<file path="src/rtl/pipe_pkg.sv">
// Shared constants and control-field layout for pipeline stage registers.
package pipe_pkg;

  // Occupancy encodings reported by a stage (valid entries held).
  localparam logic [1:0] OCC_EMPTY = 2'd0;
  localparam logic [1:0] OCC_ONE   = 2'd1;
  localparam logic [1:0] OCC_FULL  = 2'd2;

  // Slot indices inside a stage: main drives the outputs, skid absorbs backpressure.
  localparam int SLOT_MAIN = 0;
  localparam int SLOT_SKID = 1;
  localparam int NUM_SLOTS = 2;

  // Control payload layout shared by stage instances and the hazard unit.
  typedef struct packed {
    logic       reg_dst;
    logic       alu_src;
    logic       mem_read;
    logic       mem_write;
    logic       reg_write;
    logic       mem_to_reg;
    logic [1:0] alu_op;
    logic       spare;
  } ctrl_t;

  localparam int CTRL_FIELDS_W = $bits(ctrl_t);

  // Number of valid entries; the skid is only ever valid when main is valid.
  function automatic logic [1:0] occ_count(input logic main_valid, input logic skid_valid);
    logic [1:0] occ;
    if (!main_valid) begin
      occ = OCC_EMPTY;
    end else if (skid_valid) begin
      occ = OCC_FULL;
    end else begin
      occ = OCC_ONE;
    end
    return occ;
  endfunction

endpackage

</file>
<file path="src/rtl/pipe_stage_skid_slot.sv">
// One storage entry (valid, data, ctrl) of a skid-buffered pipeline stage.
// Priority inside the entry: flush > load > clear; with none asserted it holds.
module pipe_slot
  import pipe_pkg::*;
#(
  parameter int DATA_W    = 96,
  parameter int CTRL_W    = CTRL_FIELDS_W,
  parameter bit ZERO_DATA = 1'b1
) (
  input  logic              clk,
  input  logic              rst_n,
  input  logic              flush,
  input  logic              load,
  input  logic              clear,
  input  logic [DATA_W-1:0] load_data,
  input  logic [CTRL_W-1:0] load_ctrl,
  output logic              valid,
  output logic [DATA_W-1:0] data,
  output logic [CTRL_W-1:0] ctrl
);

  // Valid and ctrl: any emptying event also zeroes ctrl so a bubble never carries write enables.
  always_ff @(posedge clk or negedge rst_n) begin
    if (!rst_n) begin
      valid <= 1'b0;
      ctrl  <= '0;
    end else if (flush || (clear && !load)) begin
      valid <= 1'b0;
      ctrl  <= '0;
    end else if (load) begin
      valid <= 1'b1;
      ctrl  <= load_ctrl;
    end
  end

  // Data: zeroed on flush only when ZERO_DATA is set; a normal drain leaves data in place.
  always_ff @(posedge clk or negedge rst_n) begin
    if (!rst_n) begin
      data <= '0;
    end else if (flush) begin
      if (ZERO_DATA) begin
        data <= '0;
      end
    end else if (load) begin
      data <= load_data;
    end
  end

endmodule

</file>
<file path="src/rtl/pipe_stage_skid.sv">
// Parametrised valid/ready pipeline stage with a two-entry skid buffer.
// in_ready is derived from registered skid state plus hold/flush only, so there is
// no combinational path from out_ready back to in_ready.
module pipe_stage_skid
  import pipe_pkg::*;
#(
  parameter int DATA_W    = 96,
  parameter int CTRL_W    = 9,
  parameter bit ZERO_DATA = 1'b1,
  parameter int CNT_W     = 16
) (
  input  logic              clk,
  input  logic              rst_n,
  input  logic              in_valid,
  output logic              in_ready,
  input  logic [DATA_W-1:0] in_data,
  input  logic [CTRL_W-1:0] in_ctrl,
  output logic              out_valid,
  input  logic              out_ready,
  output logic [DATA_W-1:0] out_data,
  output logic [CTRL_W-1:0] out_ctrl,
  input  logic              hold,
  input  logic              flush,
  output logic [1:0]        occupancy,
  output logic [CNT_W-1:0]  flush_cnt
);

  // Per-slot storage view (index SLOT_MAIN / SLOT_SKID).
  logic [NUM_SLOTS-1:0] slot_valid;
  logic [DATA_W-1:0]    slot_data      [NUM_SLOTS];
  logic [CTRL_W-1:0]    slot_ctrl      [NUM_SLOTS];
  logic [NUM_SLOTS-1:0] slot_load;
  logic [NUM_SLOTS-1:0] slot_clear;
  logic [DATA_W-1:0]    slot_load_data [NUM_SLOTS];
  logic [CTRL_W-1:0]    slot_load_ctrl [NUM_SLOTS];

  logic main_valid;
  logic skid_valid;
  logic in_fire;
  logic out_fire;
  logic normal;

  assign main_valid = slot_valid[SLOT_MAIN];
  assign skid_valid = slot_valid[SLOT_SKID];

  assign in_ready  = !skid_valid && !hold && !flush;
  assign out_valid = main_valid && !hold;
  assign in_fire   = in_valid && in_ready;
  assign out_fire  = out_valid && out_ready;
  assign normal    = !flush && !hold;

  // Slot control: decide which entry loads, which drains, and where main refills from.
  always_comb begin
    slot_load                 = '0;
    slot_clear                = '0;
    slot_load_data[SLOT_MAIN] = in_data;
    slot_load_ctrl[SLOT_MAIN] = in_ctrl;
    slot_load_data[SLOT_SKID] = in_data;
    slot_load_ctrl[SLOT_SKID] = in_ctrl;

    if (normal) begin
      if (!main_valid) begin
        // Empty stage: the incoming payload goes straight to main.
        slot_load[SLOT_MAIN] = in_fire;
      end else if (out_fire) begin
        if (skid_valid) begin
          // Skid refills main; in_ready was low so nothing new arrives this cycle.
          slot_load[SLOT_MAIN]      = 1'b1;
          slot_load_data[SLOT_MAIN] = slot_data[SLOT_SKID];
          slot_load_ctrl[SLOT_MAIN] = slot_ctrl[SLOT_SKID];
          slot_clear[SLOT_SKID]     = 1'b1;
        end else if (in_fire) begin
          // Pass-through: main is replaced in the same cycle it drains.
          slot_load[SLOT_MAIN] = 1'b1;
        end else begin
          slot_clear[SLOT_MAIN] = 1'b1;
        end
      end else begin
        // Main is stalled downstream; park the new payload in the skid.
        slot_load[SLOT_SKID] = in_fire;
      end
    end
  end

  // Two identical storage entries.
  generate
    for (genvar gi = 0; gi < NUM_SLOTS; gi++) begin : g_slot
      pipe_slot #(
        .DATA_W    (DATA_W),
        .CTRL_W    (CTRL_W),
        .ZERO_DATA (ZERO_DATA)
      ) u_slot (
        .clk       (clk),
        .rst_n     (rst_n),
        .flush     (flush),
        .load      (slot_load[gi]),
        .clear     (slot_clear[gi]),
        .load_data (slot_load_data[gi]),
        .load_ctrl (slot_load_ctrl[gi]),
        .valid     (slot_valid[gi]),
        .data      (slot_data[gi]),
        .ctrl      (slot_ctrl[gi])
      );
    end
  endgenerate

  assign out_data  = slot_data[SLOT_MAIN];
  assign out_ctrl  = main_valid ? slot_ctrl[SLOT_MAIN] : '0;
  assign occupancy = occ_count(main_valid, skid_valid);

  // Flush statistics: count only flushes that actually discarded something, saturating.
  always_ff @(posedge clk or negedge rst_n) begin
    if (!rst_n) begin
      flush_cnt <= '0;
    end else if (flush && (occupancy != OCC_EMPTY) && (flush_cnt != {CNT_W{1'b1}})) begin
      flush_cnt <= flush_cnt + CNT_W'(1);
    end
  end

endmodule

</file>
<file path="config.mk">
export PLATFORM = asap7
export DESIGN_NAME = pipe_stage_skid
export DESIGN_NICKNAME = d
export VERILOG_FILES = /design/src/rtl/pipe_pkg.sv /design/src/rtl/pipe_stage_skid_slot.sv /design/src/rtl/pipe_stage_skid.sv
export SDC_FILE = /design/constraint.sdc
export NUM_CORES = 1
export LEC_CHECK = 0
export ABC_AREA = 1
export CORE_ASPECT_RATIO = 0.6
export CORE_MARGIN = 1
export CORE_UTILIZATION = 69
export CORNER = BC
export CTS_CLUSTER_DIAMETER = 50
export DETAILED_ROUTE_END_ITERATION = 12
export DONT_BUFFER_PORTS = 1
export GPL_ROUTABILITY_DRIVEN = 0
export PLACE_DENSITY = 0.88
export SLEW_MARGIN = 10
export SYNTH_ARGS = -nofsm -noshare
export SYNTH_HDL_FRONTEND = slang
export SYNTH_SLANG_ARGS = --single-unit
</file>
<file path="constraint.sdc">
# times in ps, capacitances in fF
create_clock -name clk -period 550 [get_ports clk]
set_clock_uncertainty 10 [all_clocks]
set_input_delay 82.5 -clock clk [delete_from_list [all_inputs] [get_ports clk]]
set_output_delay 82.5 -clock clk [all_outputs]
set_load 5 [all_outputs]
</file>
==> run summary, run 1 <==
Layout cell share with drive strength beyond 1: 11.8%
PortBufs: 0
Synth unique cells: 25
Clock Sinks: 228
Worst-Skew Late Latency: 72 ps
Status: finished with violations
# fillers: 1,115
Initial Util: 70.1%
Async S/R FF share, synth: 100%
Cells on worst reg2reg path: 7
First-pass GRT wire length: 5.53 mm
Hold Path Depth: 2
Io pins: 236
WP data required: 595 ps
R2r setup slk: 15 ps
Maxcap violations: 0
Worst Hold End: g_slot[1].u_slot.data[3]$_DFFE_PN0P_
Tot GR Track Use: 13.2%
Die Width: 22.5 um
Failing checks: max-slew violations
Compound-Gate Fraction of Synth Area: 25.2%
Setup TNS: 0 ps
Max FO, Critical Path: 125
Via Count: 11.9k
Pre-antenna DRT Iters: 4
Largest net degree at the start of global routing: 145
Clk pwr share: 38.4%
Sw Share: 36.0%
Layout Nets: 1,571
Area Growth Syn to Fin: 11.3%
Tcrit/Tclk final: 97.2%
Clk buf depth: 3
PwrDens: 6570 mW/mm2
Die height: 14.3 um
Post-CTS Hold Fix Bufs: 45
TritonCTS clock tree: done
Final number of hold-violating endpoints: 0
Multi-input gate area: 71.2 um2
Mapped Cells: 1,194
Routed Antenna Nets: 0
RR Startpoint: g_slot[0].u_slot.valid$_DFFE_PN0P_
Storage element area: 86.4 um2
Min-Delay Path Class: input port to flop
Overall Power: 1.27 mW
Pint: 814 uW
Seq pwr share: 37.8%
Fraction of the mapped netlist area in adder cells: 0%
Final Cell Area: 194 um2
Diodes inserted: 0
1st-iter DRT viols: 334
RSZ-0062 raised after global routing: false
Die area: 321 um2
Hold_ws: 3.09 ps
Post-Layout Cell Count: 1,565
Cells after DPL: 1,443
Post-synth top flop: DFFASRHQNx1
Main combinational cell family by area after synthesis: compound AO/OA/AOI/OAI gates
Row cnt: 45
Setup bufs post-CTS: 0
HP Start: in_data[3]
Setup violations, final: 0
Syn_area_per_cell: 0.146 um2
DR WL/cell: 2.34 um
Switching power: 457 uW
Crit path time final: 535 ps
Placed Area: 181 um2
Worst Path Class, Setup: flop to flop
Simple-gate share of the synthesized area: 14.9%
Core area: 248 um2
YS warnings: 1
Seq/Total Area, Yosys: 49.7%
CTS clk-pin slew, worst paths: 13 ps
Worst r2r dst: g_slot[0].u_slot.data[38]$_DFFE_PN0P_
Max-slew violation count: 95
# H-tree levels: 1
Gr ovfl total: 0
Leakage: 79.4 nW
Critical Path Source Type: flop
Crit end category: flop
Worst Tran Pin Value: 569 ps
Clock root cell: BUFx4
DP HPWL: 2.33 mm
Worst rel slew slack: -77.7%
Synth Register Bits: 228
Drc violations: 0
Total CTS buffers: 24
WL final: 3.67 mm
Area share of xor/xnor cells in the synthesized design: 0.830%
Vias in the first global route: 10.2k
Achievable Freq: 1.87 GHz
Cell area after synthesis: 174 um2
Largest vdd supply drop: 0.00235 V
Combinational power share: 23.8%
Worst path arrival time: 579 ps
Vias per std cell: 7.58
[cell type report]
cell class | instances | area share, %
Tie cell | 228 | 5.15
Tap cell | 90 | 1.36
Sequential cell | 228 | 44.7
Timing Repair Buffer | 93 | 3.80
Clock buffer | 41 | 3.15
Inverter | 226 | 5.13
Multi-Input combinational cell | 659 | 36.8
[cells in the final DEF, fill, tap and decap left out, drive strengths merged]
cell and n:
AND2 16, AND3 1, AO21 161, AOI21 14, AOI22 13, BUF 134, DFFASRHQN 228, INV 226
NAND2 144, NAND3 37, NOR2 52, NOR3 3, OA21 3, OAI21 136, OAI22 69, OR4 1
TIEHI 228, XOR2 9
[worst max-delay path, stage by stage (launching register included)]
cell and delay, ps:
DFFASRHQNx1 98, NOR2x2 35, AND2x2 28, NAND2x2 32, NOR2x2 16, BUFx6f 27
AO21x1 67, OAI21x1 11
[power groups by stage]
stage / combinational (mW) / clock, mW / sequential, mW
2_1_floorplan: 0.264 / 0 / 0.484
3_3_place_gp: 0.271 / 0 / 0.488
3_5_place_dp: 0.274 / 0 / 0.489
4_1_cts: 0.295 / 0.490 / 0.480
5_1_grt: 0.314 / 0.509 / 0.482
6_report: 0.302 / 0.489 / 0.480
[metal layers]
layer,wire [um],track usage [%]
M2,1100,31.8
M3,1660,23.7
M4,701,6.25
M5,198,4.02
M6,0,0
M7,0,0
[logic make-up (layout without fill, tap and decap cells)]
| group | count (synthesis) | count (layout) |
|---|---|---|
| xor gates and xnor gates | 9 | 9 |
| AOI/OAI and AO/OA | 396 | 396 |
| DFF | 228 | 228 |
| other | 1 | 228 |
| and+or+nand+nor | 254 | 254 |
| buffers and inverters | 306 | 360 |
[through the flow]
step | utilization [%] | setup slack [ps]
floorplan | - | 299
global placement | 73.2 | 169
detailed placement | 73.2 | 158
CTS | 77.0 | 163
global route | 78.0 | 131
finish | 78.0 | 15.5
[worst max-delay path by stage]
stage	slack, ps	to	from	cells after the start
after floorplan	299	g_slot[1].u_slot.data[61]$_DFFE_PN0P_	flush	9
after global placement	169	g_slot[1].u_slot.data[41]$_DFFE_PN0P_	flush	8
after detailed placement	158	g_slot[1].u_slot.data[5]$_DFFE_PN0P_	flush	8
after CTS	163	g_slot[1].u_slot.ctrl[3]$_DFFE_PN0P_	g_slot[0].u_slot.valid$_DFFE_PN0P_	7
after global routing	131	g_slot[0].u_slot.data[66]$_DFFE_PN0P_	g_slot[0].u_slot.valid$_DFFE_PN0P_	7
final	15	g_slot[0].u_slot.data[38]$_DFFE_PN0P_	g_slot[0].u_slot.valid$_DFFE_PN0P_	7
[state kept, by name, summed over array words and instances (netlist names)]
name	flops
flush_cnt	16
g_slot.u_slot.ctrl	18
g_slot.u_slot.data	192
g_slot.u_slot.valid	2
[synthesized netlist by cell type, types with 2 or more instances]
| cell | number | area share, % |
|---|---|---|
| AND2x2 | 16 | 0.81 |
| AOI21x1 | 14 | 0.94 |
| OAI21x1 | 136 | 9.1 |
| OAI22x1 | 69 | 5.8 |
| NOR2x2 | 3 | 0.25 |
| XOR2x2 | 9 | 0.83 |
| INVx1 | 224 | 5.6 |
| OA21x2 | 3 | 0.18 |
| NOR2x1 | 49 | 2.5 |
| BUFx3 | 25 | 1.3 |
| AOI22x1 | 13 | 1.1 |
| NAND2x1 | 139 | 7.0 |
| BUFx2 | 54 | 2.3 |
| DFFASRHQNx1 | 228 | 50 |
| NOR3x1 | 2 | 0.18 |
| NAND3x1 | 37 | 3.4 |
| NAND2x2 | 5 | 0.42 |
| AO21x1 | 161 | 8.1 |
Power figures use the tool's default switching activity.
==> run 2: changes to the inputs <==
--- a/config.mk
+++ b/config.mk
@@ -8,14 +8,14 @@
 export ABC_AREA = 1
 export CORE_ASPECT_RATIO = 0.6
 export CORE_MARGIN = 1
-export CORE_UTILIZATION = 69
+export CORE_UTILIZATION = 51
 export CORNER = BC
 export CTS_CLUSTER_DIAMETER = 50
 export DETAILED_ROUTE_END_ITERATION = 12
 export DONT_BUFFER_PORTS = 1
 export GPL_ROUTABILITY_DRIVEN = 0
-export PLACE_DENSITY = 0.88
-export SLEW_MARGIN = 10
+export PLACE_DENSITY = 0.69
+export SLEW_MARGIN = 5
 export SYNTH_ARGS = -nofsm -noshare
 export SYNTH_HDL_FRONTEND = slang
 export SYNTH_SLANG_ARGS = --single-unit
==> run 2 against run 1 <==
Against the previous run: the flow now finishes without violations; cell area fell by 2.5%; critical path depth up 2; global-route usage shrank 3.1 points; routed wire length fell by 2.6%; largest power group is now sequential cells; highest routed layer unchanged; flip-flop and latch count stayed put; clock power fell by 6.7%.
==> run summary, run 2 (synthesis gave the netlist of run 1 again) <==
Total CTS buffers: 13 (-46%)
Vias in the first global route: 9,882 (-2.9%)
Diodes inserted: 0 (unchanged)
PwrDens: 6480 mW/mm2 (-1.4%)
Core area: 334 um2 (+35%)
Clock Sinks: 228 (unchanged)
Max FO, Critical Path: 76 (-39%)
CTS clk-pin slew, worst paths: 15 ps (+2 ps)
WL final: 3.57 mm (-2.6%)
Combinational power share: 23.8% (about the same)
Most frequent cells in the layout: DFFASRHQNx1, TIEHIx1, INVx1, AO21x1, NAND2x1
DR WL/cell: 2.40 um (+2.5%)
Biggest regs: g_slot.u_slot.data x192, g_slot.u_slot.ctrl x18, flush_cnt x16
Final number of hold-violating endpoints: 0 (unchanged)
Tcrit/Tclk final: 69.8% (-27 points)
Worst Tran Pin Value: 298 ps (-271 ps)
WL M3: 1.56 mm (-6.3%)
1st-iter DRT viols: 214 (-36%)
Cells on worst reg2reg path: 9 (+2)
Routed Antenna Nets: 0 (unchanged)
Setup TNS: 0 ps (unchanged)
RSZ-0062 raised after global routing: false
Biggest register: g_slot.u_slot.data
Sw Share: 37.1% (+1.1 points)
Worst rel slew slack: 7.01% (+85 points)
Die Width: 25.8 um (+15%)
RR Startpoint: g_slot[0].u_slot.valid$_DFFE_PN0P_
# H-tree levels: 1 (unchanged)
Crit end category: flop
Final Worst Setup Slack: 166 ps (+151 ps)
Setup bufs post-CTS: 0 (unchanged)
Largest net degree at the start of global routing: 218 (+50%)
Pre-antenna DRT Iters: 4 (unchanged)
Max reg flops: 192 (unchanged)
Io pins: 236 (unchanged)
Status: complete, no violations
Tot GR Track Use: 10.1% (-3.1 points)
PortBufs: 0 (unchanged)
Critical Path Source Type: input port
Setup violations, final: 0 (unchanged)
Maxcap violations: 0 (unchanged)
Pint: 769 uW (-5.5%)
Post-Layout Cell Count: 1,487 (-5.0%)
Leakage: 77.7 nW (-2.1%)
Vias per std cell: 7.44 (-1.9%)
TritonCTS clock tree: done
Worst r2r dst: g_slot[0].u_slot.data[64]$_DFFE_PN0P_
First-pass GRT wire length: 5.54 mm (+0.14%)
Via Count: 11.1k (-6.8%)
DP HPWL: 2.36 mm (+1.3%)
Area Growth Syn to Fin: 8.56%
Worst path arrival time: 424 ps (-155 ps)
Clk buf depth: 3 (unchanged)
Switching power: 453 uW (-0.89%)
Multi-input gate area: 71.2 um2 (unchanged)
Initial Util: 52.1% (-18 points)
Min-Delay Path Class: input port to async pin
Seq pwr share: 38.9% (+1.1 points)
Cells after DPL: 1,462 (+1.3%)
Row cnt: 52 (+16%)
Drc violations: 0 (unchanged)
Clock root cell: BUFx8
Crit path time final: 384 ps (-151 ps)
Layout Nets: 1,489 (-5.2%)
Die height: 16.3 um (+14%)
Layout cell share with drive strength beyond 1: 5.93% (-5.9 points)
Clk pwr share: 37.3% (-1.1 points)
Gr ovfl total: 0 (unchanged)
Storage element area: 86.4 um2 (unchanged)
WP data required: 590 ps (-5 ps)
Die area: 421 um2 (+31%)
Largest vdd supply drop: 0.00241 V (+2.6%)
Pre-CTS setup slack: 163 ps (+5.15 ps)
# fillers: 1,703 (+53%)
Highest routed layer: M5
Routed M4 length: 438 um (-38%)
WL M2: 1.32 mm (+20%)
Worst-Skew Late Latency: 63 ps (-9 ps)
Worst Path Class, Setup: input port to flop
R2r setup slk: 168 ps (+152 ps)
Max-slew violation count: 0 (-100%)
Achievable Freq: 2.61 GHz (+39%)
-- run 2: layout make-up --
class	instances	share of cell area [%]
Tap cell	104	1.61
Clock buffer	17	2.44
Timing Repair Buffer	22	1.65
Multi-Input combinational cell	659	37.7
Tie cell	228	5.28
Inverter	226	5.26
Sequential cell	228	45.8
Clock inverter	3	0.247
-- run 2: power groups by stage --
stage	sequential, mW	clock (mW)	combinational [mW]
global placement	0.486	0	0.275
floorplan	0.484	0	0.264
detailed placement	0.486	0	0.277
global route	0.478	0.481	0.305
finish	0.476	0.456	0.290
CTS	0.477	0.461	0.278
-- run 2: repair_timing --
action / 4_1_cts / 5_1_grt
gates resized for setup: 0 / 0
hold buffers: 1 / 1
endpoints found under the hold margin: 12 / 4
-- run 2: worst max-delay path by stage --
| stage | endpoint | from | slack [ps] | cells past startpoint |
|---|---|---|---|---|
| final | g_slot[1].u_slot.ctrl[7]$_DFFE_PN0P_ | flush | 166 | 9 |
| after global routing | g_slot[1].u_slot.ctrl[7]$_DFFE_PN0P_ | flush | 158 | 9 |
| after CTS | g_slot[0].u_slot.data[20]$_DFFE_PN0P_ | g_slot[0].u_slot.valid$_DFFE_PN0P_ | 182 | 8 |
| after detailed placement | g_slot[1].u_slot.data[90]$_DFFE_PN0P_ | flush | 163 | 8 |
| after global placement | g_slot[1].u_slot.data[90]$_DFFE_PN0P_ | flush | 167 | 8 |
| after floorplan | g_slot[1].u_slot.data[61]$_DFFE_PN0P_ | flush | 299 | 9 |
-- run 2: layer usage --
metal | up-vias | global-route usage [%]
M6 | 0 | 0
M2 | 6150 | 24.5
M1 | 3938 | -
M7 | - | 0
M3 | 776 | 18.4
M4 | 199 | 3.84
M5 | 0 | 3.58
-- run 2: stage by stage --
step	hold slack [ps]	utilization (%)	area, um2	power, mW
2_1_floorplan	25.8	-	184	0.748
3_3_place_gp	27.0	54.7	182	0.761
3_5_place_dp	27.0	54.7	182	0.763
4_1_cts	0.407	56.2	188	1.22
5_1_grt	0.116	56.6	189	1.26
6_report	3.18	56.6	189	1.22
-- run 2: worst max-delay path, stage by stage --
cell and delay (ps):
INVx2 45, AND3x4 36, NAND2x2 15, NOR3x2 12, INVx3 9, BUFx6f 22
BUFx16f 34, NAND2x2 59, OAI22x1 17
==> run 3: changes to the inputs <==
--- a/config.mk
+++ b/config.mk
@@ -5,7 +5,7 @@
 export SDC_FILE = /design/constraint.sdc
 export NUM_CORES = 1
 export LEC_CHECK = 0
-export ABC_AREA = 1
+export ABC_AREA = 0
 export CORE_ASPECT_RATIO = 0.6
 export CORE_MARGIN = 1
 export CORE_UTILIZATION = 51
==> constraint.sdc (replaced) <==
# times in ps, capacitances in fF
create_clock -name clk -period 400 [get_ports clk]
set_clock_uncertainty 10 [all_clocks]
set_input_delay 60 -clock clk [delete_from_list [all_inputs] [get_ports clk]]
set_output_delay 60 -clock clk [all_outputs]
set_load 5 [all_outputs]
==> run 3 against run 2 <==
Against the previous run: the flow now finishes with violations (max-slew violations); clock power up 37%; cell area up 1.3%; global-route usage up 0.73 points.
==> run summary, run 3 <==
Storage element area: 86.4 um2 (unchanged)
WL final: 3.75 mm (+5.1%)
Crit path largest cell delay: 77 ps (+18 ps)
Biggest regs: g_slot.u_slot.data x192, g_slot.u_slot.ctrl x18, flush_cnt x16
Crit end category: output port
Crit-path cells: BUFx3 > OR2x2 > INVx1
Clock root cell: BUFx8
RSZ-0062 raised after global routing: false
Core area: 322 um2 (-3.5%)
Clk buf depth: 3 (unchanged)
Post-Layout Cell Count: 1,485 (-0.13%)
Synth Register Bits: 228 (unchanged)
Area contributors post-synth: DFFASRHQNx1, OA222x2, AOI21x1
Multi-input gate area: 63.8 um2 (-10%)
Io pins: 236 (unchanged)
Post-synth top flop: DFFASRHQNx1
Setup bufs post-CTS: 0 (unchanged)
Clock Sinks: 228 (unchanged)
TritonCTS clock tree: done
Crit path time final: 312 ps
Largest vdd supply drop: 0.00372 V (+54%)
Status: finished with violations
First-pass GRT wire length: 5.82 mm (+5.1%)
Hold Path Depth: 3
Worst r2r dst: g_slot[0].u_slot.data[49]$_DFFE_PN0P_
Setup TNS: 0 ps (unchanged)
Mapped Cells: 1,076 (-9.9%)
Worst Path Class, Setup: flop to output port
DP HPWL: 2.32 mm (-1.7%)
HP Start: in_data[49]
Maxcap violations: 0 (unchanged)
Post-synth top area cell: DFFASRHQNx1
R2r setup slk: 98 ps (-70 ps)
Cell area after synthesis: 168 um2 (-3.5%)
Row cnt: 51 (-1.9%)
Pre-CTS setup slack: 112 ps (-51.3 ps)
1st-iter DRT viols: 440 (+110%)
Worst path arrival time: 242 ps (-182 ps)
Overall Power: 1.72 mW (+40%)
Cells after DPL: 1,320 (-9.7%)
Slowest CP cell: INVx1
Die area: 408 um2 (-3.2%)
Leakage: 76.4 nW (-1.7%)
Final number of hold-violating endpoints: 0 (unchanged)
Vias in the first global route: 10.6k (+7.2%)
Synth top area share: 51.5% (+1.8 points)
Syn_area_per_cell: 0.156 um2 (+7.0%)
Max FO, Critical Path: 30 (-61%)
Final Worst Setup Slack: 87.9 ps (-78.3 ps)
Hold_ws: 0.277 ps (-2.91 ps)
Total CTS buffers: 13 (unchanged)
Cells on worst reg2reg path: 6 (-3)
PwrDens: 8990 mW/mm2 (+39%)
Utilization after layout: 59.4% (+2.8 points)
Worst rel slew slack: -23.8% (-31 points)
Tot GR Track Use: 10.9% (+0.73 points)
Layout Nets: 1,488 (-0.067%)
Diodes inserted: 0 (unchanged)
Worst Tran Pin Value: 396 ps (+98.6 ps)
Largest net degree at the start of global routing: 229 (+5.0%)
# H-tree levels: 1 (unchanged)
Tcrit/Tclk final: 78.0%
Achievable Freq: 3.20 GHz
# fillers: 1,585 (-6.9%)
DR WL/cell: 2.53 um (+5.2%)
Final Cell Area: 191 um2 (+1.3%)
Count leader, synth: DFFASRHQNx1
Synth unique cells: 28 (+12%)
Max reg flops: 192 (unchanged)
CTS clk-pin slew, worst paths: 17 ps (about the same)
Worst-Skew Late Latency: 61 ps (about the same)
Most frequent cells in the layout: DFFASRHQNx1, TIEHIx1, INVx1, BUFx2, AOI21x1
Worst Hold End: g_slot[1].u_slot.data[49]$_DFFE_PN0P_
Failing checks: max-slew violations
Placed Area: 175 um2 (-4.0%)
Biggest register: g_slot.u_slot.data
Layout cell share with drive strength beyond 1: 24.8% (+19 points)
Gr ovfl total: 0 (unchanged)
Seq/Total Area, Yosys: 51.5% (+1.8 points)
Async S/R FF share, synth: 100% (unchanged)
PortBufs: 0 (unchanged)
Die Width: 25.4 um (-1.6%)
Min-Delay Path Class: input port to flop
Pre-antenna DRT Iters: 4 (unchanged)
Initial Util: 52.1% (about the same)
Area Growth Syn to Fin: 14.0%
Most instantiated cells after synthesis: DFFASRHQNx1, INVx1, BUFx2, AOI21x1, OA222x2
YS warnings: 1 (unchanged)
RR Startpoint: g_slot[0].u_slot.valid$_DFFE_PN0P_
Via Count: 11.9k (+7.6%)
Routed Antenna Nets: 0 (unchanged)
Die height: 16.0 um (-1.6%)
WP data required: 330 ps (-260 ps)
Vias per std cell: 8.01 (+7.7%)
Drc violations: 0 (unchanged)
Setup violations, final: 0 (unchanged)
Critical Path Source Type: flop
Max-slew violation count: 76 (+76)
[run 3: changes by cell type after synthesis, sizes merged, moves of 14 or more]
cell and change:
NAND3 -37, NAND2 -98, OR3 +60, OAI22 -60
OA222 +76, AO32 +20, AOI21 +72, OA211 +41
NOR2 -34, BUF +23, AND2 -14, AO21 -135
OA221 +20, OAI21 -79
[run 3: worst max-delay path by stage]
stage                                            start                                    end  slack, ps  cells past startpoint
detailed placement  g_slot[0].u_slot.valid$_DFFE_PN0P_  g_slot[0].u_slot.data[37]$_DFFE_PN0P_        112                      6
CTS                 g_slot[0].u_slot.valid$_DFFE_PN0P_                           occupancy[1]         92                      3
finish              g_slot[0].u_slot.valid$_DFFE_PN0P_                           occupancy[1]         88                      3
floorplan                                        flush                               in_ready        159                      5
global placement    g_slot[0].u_slot.valid$_DFFE_PN0P_  g_slot[0].u_slot.data[45]$_DFFE_PN0P_        115                      6
global route        g_slot[0].u_slot.valid$_DFFE_PN0P_                           occupancy[1]         78                      3
[run 3: worst max-delay path, delay by kind of cell, from the launching register on]
family / cells / cell delay, ps
AND/OR/NAND/NOR: 1 / 26
flip-flops: 1 / 40
buffers and inverters: 2 / 107
[run 3: area by class of cell]
| cell class | count | area share, % |
|---|---|---|
| clock buffer | 19 | 2.48 |
| sequential | 228 | 45.2 |
| inverter | 224 | 5.13 |
| tap | 102 | 1.56 |
| clock inverter | 2 | 0.0915 |
| multi-input combinational | 520 | 33.4 |
| tie | 228 | 5.22 |
| timing repair buffer | 162 | 6.93 |
[run 3: what timing repair did]
action | in CTS | in global routing
hold buffers | 130 | 12
endpoints found under the hold margin | 362 | 44
endpoints found under the setup margin | 0 | 0
[run 3: logic make-up after synthesis]
family | Yosys count | synth area share [%]
compound gates | 350 | 28.3
xor+xnor | 12 | 1.15
buf+inv | 327 | 10.4
flops | 228 | 51.5
other cells | 1 | 0.0261
simple gates | 158 | 8.54
[run 3: layer usage]
metal  vias to the layer above  track usage (%)  part of all wire, %  wire (um)
M7                           -                0                    0          0
M3                         975             20.9                   47       1770
M2                        6619             26.0                   35       1300
M6                           0                0                    0          0
M1                        4122                -                    -          -
M4                         184             4.09                   14        516
M5                           2             2.64                  4.5        169
[run 3: where the power goes]
group / switching [mW] / internal, mW
Combinational: 0.255 / 0.130
Clock: 0.295 / 0.330
Sequential: 0.0524 / 0.655
